### src/rtl/pwm_capture.sv
// Measures period and high time of an asynchronous pulse train in clk cycles.
// One result per input period; a sticky flag reports inputs that stop or are too slow.
module pwm_capture #(
    parameter int CNT_W = 16
) (
    input  logic             clk,
    input  logic             rst,
    input  logic             pwm_in,
    output logic             level,
    output logic [CNT_W-1:0] period,
    output logic [CNT_W-1:0] high_time,
    output logic             valid,
    output logic             stuck
);

    typedef enum logic [1:0] {
        IDLE = 2'd0,
        HIGH = 2'd1,
        LOW  = 2'd2
    } state_t;

    localparam logic [CNT_W-1:0] MAX = '1;
    localparam logic [CNT_W-1:0] ONE = CNT_W'(1);

    state_t           state, state_nxt;
    logic             s1, s2, s3;
    logic             rise, fall;
    logic [CNT_W-1:0] cnt, cnt_nxt;
    logic [CNT_W-1:0] shadow, shadow_nxt;
    logic [CNT_W-1:0] period_nxt, high_nxt;
    logic             valid_nxt, stuck_nxt;

    function automatic logic [CNT_W-1:0] sat_inc(input logic [CNT_W-1:0] v);
        return (v == MAX) ? v : v + ONE;
    endfunction

    // Synchroniser stage: s1/s2 resolve metastability, s3 is the previous level
    always_ff @(posedge clk or negedge rst) begin
        if (!rst) begin
            s1 <= 1'b0;
            s2 <= 1'b0;
            s3 <= 1'b0;
        end else begin
            s1 <= pwm_in;
            s2 <= s1;
            s3 <= s2;
        end
    end

    assign level = s2;
    assign rise  = s2 & ~s3;
    assign fall  = ~s2 & s3;

    // Measurement stage: counter runs relative to the last accepted rise
    always_comb begin
        state_nxt  = state;
        cnt_nxt    = cnt;
        shadow_nxt = shadow;
        period_nxt = period;
        high_nxt   = high_time;
        valid_nxt  = 1'b0;
        stuck_nxt  = stuck;
        case (state)
            IDLE: begin
                cnt_nxt = '0;
                if (rise) begin
                    cnt_nxt   = ONE;
                    state_nxt = HIGH;
                end
            end
            HIGH: begin
                cnt_nxt = sat_inc(cnt);
                if (fall) begin
                    shadow_nxt = cnt;
                    state_nxt  = LOW;
                end else if (cnt == MAX) begin
                    stuck_nxt = 1'b1;
                    cnt_nxt   = '0;
                    state_nxt = IDLE;
                end
            end
            LOW: begin
                if (rise) begin
                    period_nxt = cnt;
                    high_nxt   = shadow;
                    valid_nxt  = 1'b1;
                    stuck_nxt  = 1'b0;
                    cnt_nxt    = ONE;
                    state_nxt  = HIGH;
                end else if (cnt == MAX) begin
                    stuck_nxt = 1'b1;
                    cnt_nxt   = '0;
                    state_nxt = IDLE;
                end else begin
                    cnt_nxt = sat_inc(cnt);
                end
            end
            default: begin
                cnt_nxt   = '0;
                state_nxt = IDLE;
            end
        endcase
    end

    // Result stage: period/high_time publish together with the valid pulse
    always_ff @(posedge clk or negedge rst) begin
        if (!rst) begin
            state     <= IDLE;
            cnt       <= '0;
            shadow    <= '0;
            period    <= '0;
            high_time <= '0;
            valid     <= 1'b0;
            stuck     <= 1'b0;
        end else begin
            state     <= state_nxt;
            cnt       <= cnt_nxt;
            shadow    <= shadow_nxt;
            period    <= period_nxt;
            high_time <= high_nxt;
            valid     <= valid_nxt;
            stuck     <= stuck_nxt;
        end
    end

endmodule

### config.mk
export PLATFORM = asap7
export DESIGN_NAME = pwm_capture
export DESIGN_NICKNAME = d
export VERILOG_FILES = /design/src/rtl/pwm_capture.sv
export SDC_FILE = /design/constraint.sdc
export NUM_CORES = 1
export LEC_CHECK = 0
export BUFFER_PORTS_ARGS = -buffer_cell BUFx4_ASAP7_75t_R
export CAP_MARGIN = 20
export CORE_UTILIZATION = 55
export CORNER = BC
export DETAILED_ROUTE_END_ITERATION = 8
export HOLD_SLACK_MARGIN = 15.0
export PLACE_DENSITY = 0.77
export SETUP_SLACK_MARGIN = 15.0
export SLEW_MARGIN = 20
export SYNTH_ARGS = -nofsm -noshare
export SYNTH_HDL_FRONTEND = slang
export SYNTH_SLANG_ARGS = --single-unit
export TNS_END_PERCENT = 20
### constraint.sdc
# times in ps, capacitances in fF
create_clock -name clk -period 510 [get_ports clk]
set_input_delay 25.5 -clock clk [delete_from_list [all_inputs] [get_ports clk]]
set_output_delay 25.5 -clock clk [all_outputs]
set_load 5 [all_outputs]
==> impl_metrics.tcl, run 1 <==
set metrics [dict create \
    hold_violations 0 \
    whs_ps 23.4 \
    core_um2 80.8 \
    grt-ovfl-total 0 \
    grt_pass1_vias 2712 \
    dr.pass1.iters 4 \
    wl_m2_um 278 \
    drc 0 \
    clockPowerShare 0.161 \
    synth_area_um2 45.9 \
    ir_worst_vdd_v 0.00390 \
    combPwrFrac 0.417 \
    seq_power_share 0.422 \
    yosys.area_share.simple 0.144 \
    die_h_um 11.1 \
    grt_max_degree 66 \
    cts_setup_buffers 0 \
    critPathLaunchType "flop" \
    max-cap-violations 0 \
    end_kind "flop" \
    synth_comb_area_leader "compound AO/OA/AOI/OAI gates" \
    post-route-cell-area_um2 55.6 \
    grt_util_all_layers 0.0783 \
    p_int_mw 0.525 \
    cts_buffer_depth 2 \
    cts_tree "done" \
    fmax_ghz 3.83 \
    grt_pass1_wl_um 1240 \
    place_area_um2 53.5 \
    synth-compound-area-share 0.187 \
    dp.cells 443 \
    synth.top_cells.by_area "DFFASRHQNx1 (59%), OA21x2 (7.6%), NAND2x1 (7.2%)" \
    cts_htree_levels 3 \
    synth.distinct_cells 23 \
    fill_cells 406 \
    area_growth_pct 21.2 \
    boundaryPins 38 \
    cts.sinks 71 \
    p_per_area_mw_per_mm2 15000 \
    swShare 0.369 \
    vias_per_cell 6.11 \
    drive_gt1_frac 0.287 \
    relSlewSlack 0.241 \
    cts_root_buffer "BUFx2" \
    finalWeightedCongestion 0.518 \
    report.final.slew_viol_count 0 \
    fin_nets 399 \
    required_ps 544 \
    ys_ff_latch 71 \
    numCtsBuffers 9 \
    crit_path_max_fanout 65 \
    synth_warnings 1 \
    ant_nets 0 \
    synth_cells 286 \
    finClkSkew_ps 4.03 \
    synth_top_area_cell "DFFASRHQNx1" \
    finalNonFillerCells 467 \
    row_count 33 \
    worst_slew_pin_slew_ps 243 \
    cp.arrival_ps 295 \
    p_leak_nw 24.5 \
    tns_ps 0 \
    critPathKind "reg2reg" \
    diodes 0 \
    die_w_um 11.1 \
    rsz0062_at_grt "false" \
    holdBufCountCts 8 \
    synth_xor_xnor_area_share 0.0175 \
    ys_seq_area_frac 0.587 \
    vias 2855 \
    clk_latency_ps 46 \
    avgSynthCellArea_um2 0.160 \
    hold_class "in2async" \
    io_buffers 37 \
    cts_resized 0 \
    dp.final_hpwl_um 486 \
    period_share 0.512 \
    power_switching_mw 0.307 \
    routedWlPerCell_um 1.54 \
    initial_utilization 0.567 \
    synth-adder-area-share 0 \
    routed_wl_um 721 \
    dr_wl_m4_um 53 \
    dieArea_um2 124 \
    netlist.area_leader.share 0.587 \
    setup_violations 0 \
    wl_m3_um 362 \
    timing.final.crit_period_ps 261 \
    status "completed" \
    clk_pin_slew_worst_paths_ps 26 \
    drt-initial-drc-count 56 \
]
-- registers in the layout, indices dropped and copies added (netlist names) --
signal	count
cnt	16
high_time	16
period	16
shadow	16
state	2
level	1
s1	1
s3	1
stuck	1
valid	1
-- routing by layer --
layer  global-route usage  part of all wire  up-vias
M1                      -                 -     1091
M2                  0.177              0.39     1566
M3                  0.157              0.50      169
M4                 0.0202             0.074       29
M5                 0.0305             0.036        0
M6                      0                 0        0
M7                      0                 0        -
-- placed cells by master, fill, tap and decap left out, drive strengths merged --
cell	instances
OR4	5
AOI21	16
DFFASRHQN	71
OR5	1
AND3	16
AO22	3
BUF	57
AND2	4
OA211	3
AO21	7
OA21	34
OR3	4
INV	44
XOR2	5
TIEHI	71
OR2	5
NAND2	38
AO32	10
NOR2	1
OAI21	6
-- per-stage QoR --
stage | util | setup slack, ps | power (mW)
6_report | 0.688 | 249 | 0.832
2_1_floorplan | - | 298 | 0.599
3_3_place_gp | 0.661 | 275 | 0.702
3_5_place_dp | 0.661 | 271 | 0.706
4_1_cts | 0.688 | 266 | 0.837
5_1_grt | 0.688 | 249 | 0.860
-- worst max-delay path: stages, from the launching register on --
cell         delay, ps
DFFASRHQNx1         57
INVx1               13
OR4x1               32
INVx2               65
OA21x2              37
-- synthesized netlist by cell type --
cell,count
TIEHIx1,1
OR5x1,1
NOR2x1,1
NAND2x1,38
OR4x1,4
OA21x2,34
OR3x1,3
OAI21x1,6
AOI21x1,16
AO22x1,3
BUFx2,14
AO32x1,10
INVx1,40
AND3x1,16
DFFASRHQNx1,71
OA211x2,3
AO21x1,7
BUFx3,2
XOR2x2,5
AND2x2,4
OR4x2,1
OR2x2,5
OR3x2,1
-- final cells by class --
cell class                      instances  area (µm²)  share of cell area
Multi-Input combinational cell        158        16.0               0.287
Inverter                               40        1.76              0.0317
Timing Repair Buffer                   45        4.36              0.0784
Tap cell                               66        1.92              0.0346
Clock buffer                           12        1.24              0.0223
Clock inverter                          4       0.321             0.00577
Tie cell                               71        3.11              0.0559
Sequential cell                        71        26.9               0.484
-- cells by family after synthesis --
| family | Yosys count |
|---|---|
| xor+xnor | 5 |
| buf+inv | 56 |
| flops | 71 |
| simple gates | 74 |
| compound gates | 79 |
| other cells | 1 |
-- path summary, 6_finish.rpt --
kind	startpoint	end	slack [ps]	cells after the start
worst max-delay path	state[0]	period[13]	249	4
worst min-delay path	rst	cnt[14]	23	4
worst max register to register	state[0]	period[13]	249	4
worst min register to register	s1	level	32	1
max in group asynchronous	rst	cnt[8]	415	5
min in group clk	pwm_in	s1	29	5
-- power groups by stage --
stage	combinational (mW)	clock [mW]	sequential, mW
final	0.347	0.134	0.351
after global routing	0.362	0.142	0.356
after CTS	0.349	0.136	0.352
after detailed placement	0.347	0	0.358
after global placement	0.344	0	0.357
after floorplan	0.250	0	0.349
Note: power is estimated with default switching activity, not from simulation.
==> inputs of run 2 (changes only) <==
ABC_AREA = 1   (was default)
clock period = 270 ps   (was 510 ps; I/O delays follow)
==> impl_metrics.tcl, run 2 <==
set metrics [dict create \
    die_w_um 11.4 \
    grt_max_degree 72 \
    grt_util_all_layers 0.0775 \
    finalWorstSetupSlack_ps 64.3 \
    relSlewSlack 0.683 \
    vias 3042 \
    dieArea_um2 131 \
    critPathKind "reg2reg" \
    synth_area_um2 48.9 \
    ir_worst_vdd_v 0.00496 \
    synth_xor_xnor_area_share 0.0263 \
    combPwrFrac 0.329 \
    startpoint "state[0]" \
    period_share 0.762 \
    report.final.slew_viol_count 0 \
    ys_ff_latch 71 \
    setup_violations 0 \
    io_buffers 37 \
    r2r_cells 7 \
    max-cap-violations 0 \
    diodes 0 \
    grt_pass1_wl_um 1340 \
    synth_comb_area_leader "simple AND/OR/NAND/NOR gates" \
    yosys.cell_count.top_type "DFFASRHQNx1" \
    grt_pass1_vias 2756 \
    fin_nets 449 \
    synthFlopType "DFFASRHQNx1" \
    synth.top_cells.by_area "DFFASRHQNx1 (55%), NOR2x1 (9.7%), AO21x1 (8.2%)" \
    cts_root_buffer "BUFx2" \
    ff_latch_area_um2 26.9 \
    pre_cts_ws_ps 70.9 \
    synth-compound-area-share 0.160 \
    avgSynthCellArea_um2 0.151 \
    tns_ps 0 \
    boundaryPins 38 \
    core_um2 86.3 \
    final_cell_mix "DFFASRHQNx1 (71), TIEHIx1 (71), INVx1 (54), NOR2x1 (54), AO21x1 (46)" \
    netlist.area_leader.share 0.551 \
    cts_buffer_depth 2 \
    row_count 34 \
    cp.arrival_ps 239 \
    reg2reg_from "state[0]" \
    critPathLaunchType "flop" \
    hold_class "in2async" \
    drt-initial-drc-count 89 \
    dr.pass1.iters 3 \
    async_flop_share 1.00 \
    drive_gt1_frac 0.224 \
    cts_htree_levels 3 \
    crit_path_max_fanout 26 \
    power_switching_mw 0.382 \
    wl_m2_um 291 \
    wl_m3_um 398 \
    status "completed" \
    yosys-top-cells-count "DFFASRHQNx1 (71), INVx1 (54), NOR2x1 (54), AO21x1 (46), NAND2x1 (22)" \
    area_growth_pct 22.7 \
    swShare 0.376 \
    synth_warnings 1 \
    p_int_mw 0.634 \
    numCtsBuffers 9 \
    ant_nets 0 \
    multiInputGateArea_um2 18.2 \
    ys_seq_area_frac 0.551 \
    clk_pin_slew_worst_paths_ps 28 \
    finClkSkew_ps 3.86 \
    clk_latency_ps 47 \
    drc 0 \
    rsz0062_at_grt "false" \
    seq_power_share 0.394 \
    synth.distinct_cells 25 \
    grt-ovfl-total 0 \
    clockPowerShare 0.276 \
    dr_wl_m4_um 73 \
    hold_violations 0 \
    routedWlPerCell_um 1.52 \
    end_kind "flop" \
    finalWeightedCongestion 0.554 \
    synth_top_area_cell "DFFASRHQNx1" \
    p_leak_nw 27.2 \
    dp.final_hpwl_um 558 \
    cts.sinks 71 \
    dr.max_layer_used "M5" \
    synth_cells 324 \
    worst_slew_pin_slew_ps 101 \
    required_ps 303 \
    timing.final.crit_period_ps 206 \
    p_per_area_mw_per_mm2 17000 \
    ff2ff_setup_slack_ps 64 \
    synth-adder-area-share 0 \
    initial_utilization 0.566 \
    yosys.area_share.simple 0.186 \
    die_h_um 11.4 \
    fmax_ghz 4.86 \
    cts_resized 0 \
    fill_cells 455 \
    vias_per_cell 5.86 \
    cts_tree "done" \
    routed_wl_um 791 \
]
==> run 2: changes by cell type after synthesis, sizes merged, moves of 10 or more <==
cell and change:
NOR2 +59, AO21 +39, OA21 -29, INV +18, AND3 -15, NAND2 -15
AO32 -10, OAI21 +10
==> run 2: final cells by class <==
type | count | share of cell area
Sequential cell | 71 | 0.449
Multi-Input combinational cell | 183 | 0.304
Timing Repair Buffer | 52 | 0.0902
Tie cell | 71 | 0.0518
Inverter | 58 | 0.0433
Tap cell | 68 | 0.0331
Clock buffer | 13 | 0.0246
Clock inverter | 3 | 0.00438
==> run 2: worst max-delay path, stage by stage (launching register included) <==
cell         delay, ps
DFFASRHQNx1         59
NOR2x2              16
INVx1               15
NOR2x2              13
BUFx3               31
INVx2               27
NOR2x1              12
AO21x1              13
==> run 2: worst paths after layout <==
kind                                end
setup / recovery             shadow[15]
hold / removal             high_time[3]
setup reg to reg             shadow[15]
hold reg to reg                   level
max in group asynchronous       cnt[12]
min in group clk                     s1
==> run 2: per-layer routing <==
layer | vias up | track usage
M2 | 1659 | 0.186
M6 | 0 | 0
M1 | 1163 | -
M7 | - | 0
M5 | 0 | 0.0286
M3 | 186 | 0.148
M4 | 34 | 0.0216
==> run 2: cells by family (layout without fill, tap and decap cells) <==
| group | count (synthesis) | in the layout |
|---|---|---|
| compound gates | 79 | 79 |
| xor+xnor | 8 | 8 |
| flops | 71 | 71 |
| simple gates | 96 | 96 |
| buf+inv | 69 | 126 |
| other cells | 1 | 71 |
==> run 2: power by group through the flow <==
stage	clock network (mW)	registers [mW]	logic, mW
CTS	0.283	0.402	0.332
floorplan	0	0.405	0.246
finish	0.281	0.401	0.335
global route	0.295	0.406	0.352
detailed placement	0	0.411	0.329
global placement	0	0.409	0.328
==> run 2: timing repair <==
action | CTS | global route
setup buffers | 0 | 0
endpoints found under the hold margin | 72 | 9
hold buffers | 7 | 3
==> run 2: metrics by stage <==
step / hold slack (ps) / cell area, µm² / utilization / power, mW / std cells
3_5_place_dp: 19.8 / 56.8 / 0.659 / 0.739 / 491
5_1_grt: 25.0 / 59.9 / 0.695 / 1.05 / 519
3_3_place_gp: 19.7 / 56.8 / 0.659 / 0.737 / 491
6_report: 26.4 / 59.9 / 0.695 / 1.02 / 519
2_1_floorplan: -3.40 / 51.9 / - / 0.651 / 394
4_1_cts: 26.3 / 59.1 / 0.685 / 1.02 / 514
